[src/rtl/bn_bias_sched.sv]
// Bias/BN parameter scheduler: accepts accumulator beats under downstream credit,
// fetches the per-channel parameter and tracks beats through the postproc pipe.
module bn_bias_sched #(
  parameter int unsigned CH_NUM    = 64,
  parameter int unsigned ADDR_W    = 6,
  parameter int unsigned ACC_WIDTH = 40,
  parameter int unsigned BIAS_DW   = 16,
  parameter int unsigned PP_LAT    = 2,
  parameter int unsigned CREDITS   = 8
) (
  input  logic                 clk,
  input  logic                 rst,
  input  logic                 start,
  input  logic [15:0]          pix_num,
  output logic                 busy,
  output logic                 done,
  input  logic                 acc_valid,
  output logic                 acc_ready,
  input  logic [ACC_WIDTH-1:0] acc_in,
  output logic                 param_rd,
  output logic [ADDR_W-1:0]    param_addr,
  input  logic [BIAS_DW-1:0]   param_data,
  output logic [ACC_WIDTH-1:0] pp_acc,
  output logic [BIAS_DW-1:0]   pp_bias,
  output logic                 dout_valid,
  output logic [ADDR_W-1:0]    dout_ch,
  input  logic                 credit_ret
);

  localparam int unsigned CRED_W = $clog2(CREDITS + 1);
  localparam logic [ADDR_W-1:0] CH_LAST = ADDR_W'(CH_NUM - 1);
  localparam logic [CRED_W-1:0] CRED_MAX = CRED_W'(CREDITS);
  localparam logic [PP_LAT-1:0] OUT_BIT = PP_LAT'(1) << (PP_LAT - 1);

  typedef enum logic [1:0] {IDLE, RUN, DRAIN, DONE} state_t;

  state_t                          state, state_nxt;
  logic [15:0]                     pix_num_q;
  logic [15:0]                     pix_cnt;
  logic [ADDR_W-1:0]               ch_cnt;
  logic [CRED_W-1:0]               cred;
  logic                            accept;
  logic                            last_beat;
  logic                            in_flight;
  logic                            pp_vld;
  logic [ADDR_W-1:0]               pp_ch;
  logic [ACC_WIDTH-1:0]            acc_q;
  logic [BIAS_DW-1:0]              bias_q;
  logic [PP_LAT-1:0]               vld_sr;
  logic [PP_LAT-1:0][ADDR_W-1:0]   ch_sr;

  assign acc_ready  = (state == RUN) && (cred != '0);
  assign accept     = acc_valid && acc_ready;
  assign param_rd   = accept;
  assign param_addr = ch_cnt;
  assign busy       = (state != IDLE);
  assign done       = (state == DONE);
  assign last_beat  = accept && (ch_cnt == CH_LAST) && (pix_cnt == pix_num_q - 16'd1);
  // Beats still in the pipe after this edge; the output stage leaves now.
  assign in_flight  = pp_vld || ((vld_sr & ~OUT_BIT) != '0);

  assign pp_acc     = acc_q;
  assign pp_bias    = pp_vld ? param_data : bias_q;
  assign dout_valid = vld_sr[PP_LAT-1];
  assign dout_ch    = ch_sr[PP_LAT-1];

  always_ff @(posedge clk) begin
    if (rst) state <= IDLE;
    else     state <= state_nxt;
  end

  always_comb begin
    state_nxt = state;
    unique case (state)
      IDLE:    if (start) state_nxt = (pix_num != 16'd0) ? RUN : DONE;
      RUN:     if (last_beat) state_nxt = DRAIN;
      DRAIN:   if (!in_flight) state_nxt = DONE;
      DONE:    state_nxt = IDLE;
      default: state_nxt = IDLE;
    endcase
  end

  // Channel/pixel position within the pass.
  always_ff @(posedge clk) begin
    if (rst) begin
      pix_num_q <= '0;
      pix_cnt   <= '0;
      ch_cnt    <= '0;
    end else if (state == IDLE && start) begin
      pix_num_q <= pix_num;
      pix_cnt   <= '0;
      ch_cnt    <= '0;
    end else if (accept) begin
      if (ch_cnt == CH_LAST) begin
        ch_cnt  <= '0;
        pix_cnt <= pix_cnt + 16'd1;
      end else begin
        ch_cnt  <= ch_cnt + ADDR_W'(1);
      end
    end
  end

  // Downstream slot accounting; a return while full is dropped.
  always_ff @(posedge clk) begin
    if (rst) begin
      cred <= CRED_MAX;
    end else begin
      unique case ({accept, credit_ret})
        2'b10:   cred <= cred - CRED_W'(1);
        2'b01:   if (cred != CRED_MAX) cred <= cred + CRED_W'(1);
        default: cred <= cred;
      endcase
    end
  end

  // Postproc input stage; bias arrives from memory one cycle after the read.
  always_ff @(posedge clk) begin
    if (rst) begin
      pp_vld <= 1'b0;
      pp_ch  <= '0;
      acc_q  <= '0;
      bias_q <= '0;
    end else begin
      pp_vld <= accept;
      if (accept) begin
        acc_q <= acc_in;
        pp_ch <= ch_cnt;
      end
      if (pp_vld) bias_q <= param_data;
    end
  end

  always_ff @(posedge clk) begin
    if (rst) begin
      vld_sr <= '0;
      ch_sr  <= '0;
    end else begin
      vld_sr[0] <= pp_vld;
      ch_sr[0]  <= pp_ch;
      for (int i = 1; i < int'(PP_LAT); i++) begin
        vld_sr[i] <= vld_sr[i-1];
        ch_sr[i]  <= ch_sr[i-1];
      end
    end
  end

endmodule

[config.mk]
export PLATFORM = ihp-sg13g2
export DESIGN_NAME = bn_bias_sched
export DESIGN_NICKNAME = d
export VERILOG_FILES = /design/src/rtl/bn_bias_sched.sv
export SDC_FILE = /design/constraint.sdc
export NUM_CORES = 1
export LEC_CHECK = 0
export ABC_AREA = 0
export CAP_MARGIN = 20
export CELL_PAD_IN_SITES_DETAIL_PLACEMENT = 0
export CELL_PAD_IN_SITES_GLOBAL_PLACEMENT = 1
export CORE_UTILIZATION = 53
export CTS_CLUSTER_DIAMETER = 150
export DETAILED_ROUTE_END_ITERATION = 12
export DONT_BUFFER_PORTS = 1
export PLACE_DENSITY_LB_ADDON = 0.2
export SLEW_MARGIN = 20
export SYNTH_ARGS = -nofsm -noshare
export SYNTH_HDL_FRONTEND = slang
export SYNTH_SLANG_ARGS = --single-unit
export TNS_END_PERCENT = 1
[constraint.sdc]
create_clock -name clk -period 3 [get_ports clk]
set_input_delay 0.15 -clock clk [delete_from_list [all_inputs] [get_ports clk]]
set_output_delay 0.15 -clock clk [all_outputs]
set_load 0.01 [all_outputs]
==> results of run 1 <==
[sequential cells by signal (all words and copies together) (netlist names)]
signal      cells
ch_sr           6
bias_q         16
pix_num_q      16
vld_sr          2
pp_vld          1
dout_ch         6
pp_acc         40
cred            4
pp_ch           6
state           2
param_addr      6
pix_cnt        16
[final cells by class]
cell class | count | area (sq um) | area share
Sequential cell | 121 | 5930 | 0.431
Multi-Input combinational cell | 413 | 4030 | 0.293
Clock buffer | 49 | 1500 | 0.109
Timing Repair Buffer | 97 | 1250 | 0.0907
Tie cell | 121 | 878 | 0.0638
Inverter | 25 | 136 | 0.00989
Clock inverter | 7 | 38.1 | 0.00277
[synthesized netlist by cell type (all sizes together)]
cell	count	area [sq um]
a221oi	1	14.5
a21o	1	12.7
and2	5	45.4
inv	25	136
nor2	39	298
nor4	9	142
nand2b	13	118
o21ai	15	136
or3	2	25.4
and4	3	43.5
a21oi	66	599
or4	1	14.5
nand3b	4	50.8
xor2	17	247
dfrbpq	121	5930
a22oi	7	75.9
buf	45	494
mux4	1	38.1
mux2	20	363
xnor2	21	305
and3	2	25.4
or2	3	29.0
nand2	125	907
nand3	10	90.7
nor2b	27	245
nand4	9	98.0
tiehi	1	7.26
nor3	12	109
[routing by layer]
| layer | share of wire | global-route usage |
|---|---|---|
| Metal3 | 0.44 | 0.137 |
| Metal2 | 0.55 | 0.219 |
| Metal4 | 0.010 | 0 |
| Metal5 | 0 | 0 |
[what timing repair did]
action,4_1_cts,5_1_grt
endpoints found under the hold margin,95,1
setup buffers,0,0
hold buffers,58,2
[how the worst max path moves through the flow]
| stage | endpoint | slack [ns] |
|---|---|---|
| finish | pp_acc[14] | 0.73 |
| global route | pp_acc[14] | 0.52 |
| CTS | param_addr[3] | 0.70 |
| detailed placement | pp_acc[21] | 1.15 |
| global placement | pp_acc[22] | 1.21 |
| floorplan | pix_cnt[15] | 1.58 |
[power by group through the flow]
stage / Combinational (mW) / Clock [mW] / Sequential (mW)
global route: 0.305 / 2.30 / 2.33
detailed placement: 0.205 / 0 / 2.34
finish: 0.275 / 2.19 / 2.32
global placement: 0.200 / 0 / 2.33
floorplan: 0.219 / 0 / 2.32
CTS: 0.269 / 2.22 / 2.32
[logic make-up (layout without fill, tap and decap cells)]
family	Yosys count	count (layout)	synth area share
AO/OA/AOI/OAI	90	90	0.0791
XOR/XNOR	38	38	0.0521
buffers and inverters	70	178	0.0594
flip-flops	121	121	0.559
multiplexers	21	21	0.0378
other	1	121	0.000685
AND/OR/NAND/NOR	264	264	0.211
[through the flow]
stage          instances  total power [mW]  worst slack (ns)  instance area, sq um  utilization
2_1_floorplan        725              2.54              1.58                 11500            -
3_3_place_gp         703              2.53              1.21                 11100        0.564
3_5_place_dp         703              2.54              1.15                 11100        0.564
4_1_cts              817              4.81             0.701                 13600        0.691
5_1_grt              833              4.93             0.520                 13800        0.697
6_report             833              4.79             0.731                 13800        0.697
[worst reg2reg max path, stage delays in order (launching register included)]
cell	delay [ns]
dfrbpq_1	0.21
nand3b_1	0.27
or2_2	0.25
inv_1	0.06
buf_1	0.18
buf_1	0.20
buf_1	0.20
buf_1	0.24
nand2_1	0.09
a21oi_1	0.07
dlygate4sd3_1	0.38
==> impl_metrics.toml, run 1 <==
[status]
status = "finished, violations left"
violations = "max-fanout violations"

[die]
start_util = 0.537
num_rows = 37
fp.dieH_microns = 176
die_area_sq_um = 31100
num_io_pins = 150
core_area_sq_um = 19700
dieWidth_microns = 176
tapCellCount = 0

[hold_path]
hold_class = "input port to register"
hold_depth = 3
hold-path-endpoint = "cred[0]"
worstHoldStart = "credit_ret"

[logic_synthesis]
synth_area_sq_um = 10600
synth-warning-count = 1
syn_area_per_cell_sq_um = 17.5
ys_seq_area_frac = 0.559
synth-seq-cells = 121
synth_cell_types = 35
netlist_instances = 605

[detailed_routing]
wl_metal2_microns = 11300
wl_metal4_microns = 204
drt-wirelength-per-cell_microns = 24.6
vias = 4460
ant_nets = 0
drtPass1Iterations = 4
drt-initial-drc-count = 192
wl_metal3_microns = 9000
drc = 0
via_per_inst = 5.35
wl_microns = 20500

[critical_path]
r2r_start = "state[1]"
r2r_slack_ns = 0.73
worst-path-stages = 10
criticalPathCategory = "register to register"
cp-start-kind = "register"
cpMaxStageDelayCell = "dlygate4sd3_1"
critPathLaunch = "state[1]"
critPathTopFamily = "buffers and inverters"
crit_arrival_ns = 2.51
cp_common_cell = "buf_1"
worst_ep_required_time_ns = 3.24
cp.buffers_inverters = 6
reg2reg_to = "pp_acc[14]"
reg2reg_depth = 10
path_cells = "nand3b_1, or2_2, inv_1, buf_1, buf_1, buf_1, buf_1, nand2_1, a21oi_1, dlygate4sd3_1"
path_max_fanout = 8
slowest_delay_ns = 0.38
worstSetupEndpointType = "register"

[timing]
tns_ns = 0
finalMaxSlewViolations = 0
timing_hold_violations_final = 0
max_freq_mhz = 441
fin_crit_sh = 0.756
drv_fanout = 1
setup_viol = 0
slew-limit-headroom = 0.855
rsz0062_at_grt = "no"
tightest_slew_ns = 0.363
holdWs_ns = 0.0399
skew_ns = 0.0132
period_needed_ns = 2.27

[pwr]
vdd_drop_max_v = 0.00512
p_switching_uw = 798
switching_share = 0.167
power.leakage_nw = 473
combPwrFrac = 0.057
power_density_nw_per_um2 = 348
p_clk_frac = 0.458
seq_power_share = 0.484
internal-power_mw = 3.99

[clock_network]
clockRootBuffer = "buf_8"
htree_levels = 5
cts_buffer_depth = 3
clk_pin_slew_ns = 0.02
clock_latency_ns = 0.36
cts.sinks = 121
ctsResizeCount = 0
cts_tree = "done"
numCtsBuffers = 49

[place]
dp_hpwl_microns = 14400
io_buffers = 0
place_congestion = 0.551

[layout]
mostFrequentLayoutCells = "nand2_1 (125), dfrbpq_1 (121), tiehi (121)"
diodes = 0
drive_gt1_frac = 0.0696
num-nets-final = 905
nFillCells = 892
final_common_cell = "nand2_1"
area_growth_pct = 29.9

[grt]
grt_pass1_wl_microns = 30800
grt_pass1_vias = 4508
grt_usage = 0.0868
grt_start_max_net_pins = 95
grt.overflow.total = 0
antenna_found_initial = 0

[run]
drv_cap = 0
(Power assumes the default switching activity.)
==> inputs of run 2 (changes only) <==
ABC_AREA = 1   (was 0)
CORE_UTILIZATION = 43   (was 53)
clock period = 2 ns   (was 3 ns; I/O delays follow)
==> impl_metrics.toml, run 2 <==
[timing]
tightest_slew_ns = 0.293
finalWorstSetupSlack_ns = 0.176
period_needed_ns = 1.82
drv_fanout = 1
holdWs_ns = 0.0216
finalMaxSlewViolations = 0
rsz0062_at_grt = "yes"
slew-limit-headroom = 0.883
fin_crit_sh = 0.912
tns_ns = 0
skew_ns = 0.00332
setup_viol = 0
timing_hold_violations_final = 0
max_freq_mhz = 548

[die]
tapCellCount = 0
start_util = 0.443
dieWidth_microns = 190
num_io_pins = 150
core_area_sq_um = 23400
fp.dieH_microns = 190
num_rows = 40
die_area_sq_um = 36200

[layout]
largest_register_ffs = 40
drive_gt1_frac = 0.0888
num-nets-final = 984
fin_util = 0.601
diodes = 0
mostFrequentLayoutCells = "dfrbpq_1 (121), tiehi (121), inv_1 (101)"
fin_cells = 912
fin_area_sq_um = 14000
area_growth_pct = 35.6

[clock_network]
clk_pin_slew_ns = 0.02
cts_tree = "done"
htree_levels = 5
clock_latency_ns = 0.36
numCtsBuffers = 49
clockRootBuffer = "buf_8"
cts.sinks = 121
cts_buffer_depth = 3

[grt]
antenna_found_initial = 0
grt_start_max_net_pins = 32
grt.overflow.total = 0
grt_usage = 0.0773
grt_pass1_vias = 4781
grt_pass1_wl_microns = 32000

[critical_path]
r2r_slack_ns = 0.18
cp-start-kind = "register"
worstSetupEndpointType = "register"
criticalPathCategory = "register to register"
reg2reg_to = "state[1]"
r2r_start = "pix_num_q[1]"
crit_arrival_ns = 2.06
reg2reg_depth = 14
worst_ep_required_time_ns = 2.24
critPathLaunch = "pix_num_q[1]"
path_max_fanout = 5

[place]
io_buffers = 0
dp_hpwl_microns = 15200
dp.cells = 777
placed_area_sq_um = 11300
place_congestion = 0.559
dp_slack_ns = 0.112

[run]
drv_cap = 0

[logic_synthesis]
synth_area_leaders = "dfrbpq_1 (57%), a21oi_1 (6.1%), nor2_1 (6.1%), o21ai_1 (5.8%), inv_1 (4.9%)"
netlist_instances = 654
synth_ff_type = "dfrbpq_1"
synth-warning-count = 1
synthTopCellsByCount = "dfrbpq_1 (121), inv_1 (94), nor2_1 (87)"
synth_top_area_frac = 0.572
yosysMostFrequentCell = "dfrbpq_1"
synth-seq-cells = 121
yosys.area.top_type = "dfrbpq_1"
syn_area_per_cell_sq_um = 15.8
synth_cell_types = 28
ys_seq_area_frac = 0.572
synth_area_sq_um = 10400

[detailed_routing]
drt-initial-drc-count = 174
wl_microns = 20700
drc = 0
ant_nets = 0
drtPass1Iterations = 4
drt-wirelength-per-cell_microns = 22.7
via_per_inst = 5.22
vias = 4759

[pwr]
switching_share = 0.188
seq_power_share = 0.480
power_density_nw_per_um2 = 546
p_clk_frac = 0.431
power.leakage_nw = 682
internal-power_mw = 6.22
p_switching_mw = 1.44
vdd_drop_max_v = 0.00672
power_mw = 7.66
combPwrFrac = 0.089

[hold_path]
hold-path-endpoint = "state[1]"
hold_depth = 5
worstHoldStart = "pix_num[8]"
hold_class = "input port to register"

[status]
status = "finished, violations left"
violations = "max-fanout violations"
## run 2: layout make-up
type,instances,area [sq um]
multi-input cells,399,3630
inverters,96,526
repair buffers,119,1540
clock inverters,7,38.1
fillers,1203,9330
tie cells,121,878
clock buffers,49,1500
flip-flops and latches,121,5930
## run 2: routing by layer
metal / wire length [microns] / vias to the layer above / track usage
Metal1: - / 2590 / -
Metal2: 11900 / 2105 / 0.205
Metal3: 8500 / 64 / 0.114
Metal4: 309 / 0 / 0
Metal5: 0 / - / 0
## run 2: worst max-delay path, stage by stage (launching register included)
cell and delay (ns):
dfrbpq_1 0.20, nor2_2 0.09, nand4_1 0.15, nor3_2 0.19, nand4_1 0.16, buf_2 0.12, nor3_2 0.13, nand4_1 0.22
nand3_1 0.10, nand2_2 0.07, nor2_2 0.06, nand2_2 0.06, nand2_2 0.04, nand2_2 0.05, a21oi_2 0.06
## run 2: cell families after synthesis
logic type / synth area share
other: 0.000701
AOI/OAI and AO/OA: 0.126
xor gates and xnor gates: 0.0308
buffers and inverters: 0.0769
and+or+nand+nor: 0.194
DFF: 0.572
## run 2: worst max path at each step
stage               cells past startpoint     endpoint  slack [ns]
global route                           18  pix_cnt[12]       -0.02
finish                                 14     state[1]        0.18
CTS                                    13      cred[3]         0.1
floorplan                              17  pix_cnt[12]        0.34
detailed placement                     13      cred[3]        0.11
global placement                       13     state[1]        0.17
## run 2: power by group through the flow
stage | Clock (mW) | Combinational [mW] | Sequential (mW)
6_report | 3.30 | 0.684 | 3.67
5_1_grt | 3.49 | 0.771 | 3.69
4_1_cts | 3.35 | 0.674 | 3.68
3_5_place_dp | 0 | 0.575 | 3.70
3_3_place_gp | 0 | 0.557 | 3.70
2_1_floorplan | 0 | 0.468 | 3.66
## run 2: timing repair
item | 4_1_cts | 5_1_grt
hold buffers | 74 | 0
setup buffers | 0 | 1
endpoints found under the hold margin | 92 | 0
resized for setup | 0 | 1
setup endpoints to repair | 0 | 4
==> inputs of run 3 (changes only) <==
CORE_UTILIZATION = 52   (was 43)
clock period = 2.3 ns   (was 2 ns; I/O delays follow)
==> impl_metrics.toml, run 3 (synthesis gave the netlist of run 2 again) <==
[die]
die_area_sq_um = 31000
core_area_sq_um = 19100
start_util = 0.541
dieWidth_microns = 176
tapCellCount = 0
fp.dieH_microns = 176
num_io_pins = 150
num_rows = 36

[critical_path]
path_max_fanout = 8
worst_ep_required_time_ns = 2.53
slowest_delay_ns = 0.21
path_cells = "nor3_1, nand2b_1, nand3_1, buf_1, buf_1, buf_1, buf_1, buf_1, buf_1, o21ai_1, a21oi_1"
cp.buffers_inverters = 6
worstSetupEndpointType = "register"
critPathTopFamily = "buffers and inverters"
cp_common_cell = "buf_1"
cp-start-kind = "register"
crit_arrival_ns = 2.20
cpMaxStageDelayCell = "dfrbpq_1"
criticalPathCategory = "register to register"

[timing]
tns_ns = 0
finalMaxSlewViolations = 0
tightest_slew_ns = 0.351
period_needed_ns = 1.97
slew-limit-headroom = 0.860
rsz0062_at_grt = "no"
holdWs_ns = 0.0177
skew_ns = 0.00771
setup_viol = 0
max_freq_mhz = 509
fin_crit_sh = 0.855
drv_fanout = 1
timing_hold_violations_final = 0

[place]
place_congestion = 0.525
dp.cells = 774
dp_hpwl_microns = 14600
io_buffers = 0

[layout]
area_growth_pct = 35.3
largest_register_ffs = 40
drive_gt1_frac = 0.0869
num-nets-final = 981
fin_cells = 909
fin_util = 0.732
mostFrequentLayoutCells = "dfrbpq_1 (121), tiehi (121), inv_1 (101)"
diodes = 0

[status]
violations = "max-fanout violations"
status = "finished, violations left"

[pwr]
combPwrFrac = 0.088
internal-power_mw = 5.41
vdd_drop_max_v = 0.00975
power_density_nw_per_um2 = 475
p_switching_mw = 1.25
power_mw = 6.66
p_clk_frac = 0.432
switching_share = 0.187
power.leakage_nw = 430
seq_power_share = 0.480

[hold_path]
hold_class = "input port to register"

[detailed_routing]
drc = 0
via_per_inst = 5.30
drt-wirelength-per-cell_microns = 22.6
drtPass1Iterations = 4
ant_nets = 0
drt-initial-drc-count = 208
wl_microns = 20600
vias = 4818

[clock_network]
clock_latency_ns = 0.36
cts.sinks = 121
clockRootBuffer = "buf_8"
ctsResizeCount = 0
numCtsBuffers = 49
clk_pin_slew_ns = 0.02
cts_buffer_depth = 3
cts_tree = "done"
htree_levels = 5

[grt]
grt_pass1_wl_microns = 31300
grt_usage = 0.0886
grt_pass1_vias = 4720
grt.overflow.total = 0
antenna_found_initial = 0
grt_start_max_net_pins = 32

[run]
drv_cap = 0
==> run 3: cell types whose count changed in the layout (fill, tap and decap cells not counted) <==
cell and delta:
nor2_1 +1, nor2_2 -1, buf_2 -1, buf_1 -2
==> run 3: path summary, 6_finish.rpt <==
check / to / from / slack, ns / cells after the start
worst min register to register: dout_ch[1] / ch_sr[1] / 0.25 / 1
worst max register to register: pp_acc[34] / cred[0] / 0.33 / 11
worst min-delay path: pix_cnt[0] / acc_valid / 0.02 / 4
worst max-delay path: pp_acc[34] / cred[0] / 0.33 / 11
==> run 3: worst min-delay path: cells and delay by family <==
family | cells | cell delay [ns]
AND/OR/NAND/NOR | 4 | 0.21
==> run 3: final cells by class <==
type	count	area [sq um]
Inverter	96	526
Multi-Input combinational cell	399	3630
Clock inverter	7	38.1
Timing Repair Buffer	116	1510
Sequential cell	121	5930
Clock buffer	49	1500
Tie cell	121	878
Fill cell	818	5120
==> run 3: power by group through the flow <==
stage	Combinational [mW]	Clock [mW]	Sequential [mW]
after global placement	0.473	0	3.21
after floorplan	0.407	0	3.19
final	0.589	2.87	3.20
after CTS	0.577	2.90	3.20
after detailed placement	0.490	0	3.22
after global routing	0.662	3.02	3.21
==> run 3: per-layer routing <==
metal	part of all wire	wire, microns	up-vias	global-route usage
Metal4	0.031	647	0	0.00291
Metal3	0.39	8050	105	0.123
Metal5	0	0	-	0
Metal1	-	-	2592	-
Metal2	0.58	11900	2121	0.242
==> run 3: metrics by stage <==
step | setup WS [ns] | cell area [sq um]
after floorplan | 0.635 | 11200
after global placement | 0.431 | 11200
after detailed placement | 0.334 | 11200
after CTS | 0.302 | 14000
after global routing | 0.0753 | 14000
final | 0.334 | 14000
==> run 3: timing repair <==
action,4_1_cts,5_1_grt
hold buffers,74,0
setup buffers,0,0
endpoints found under the hold margin,93,0
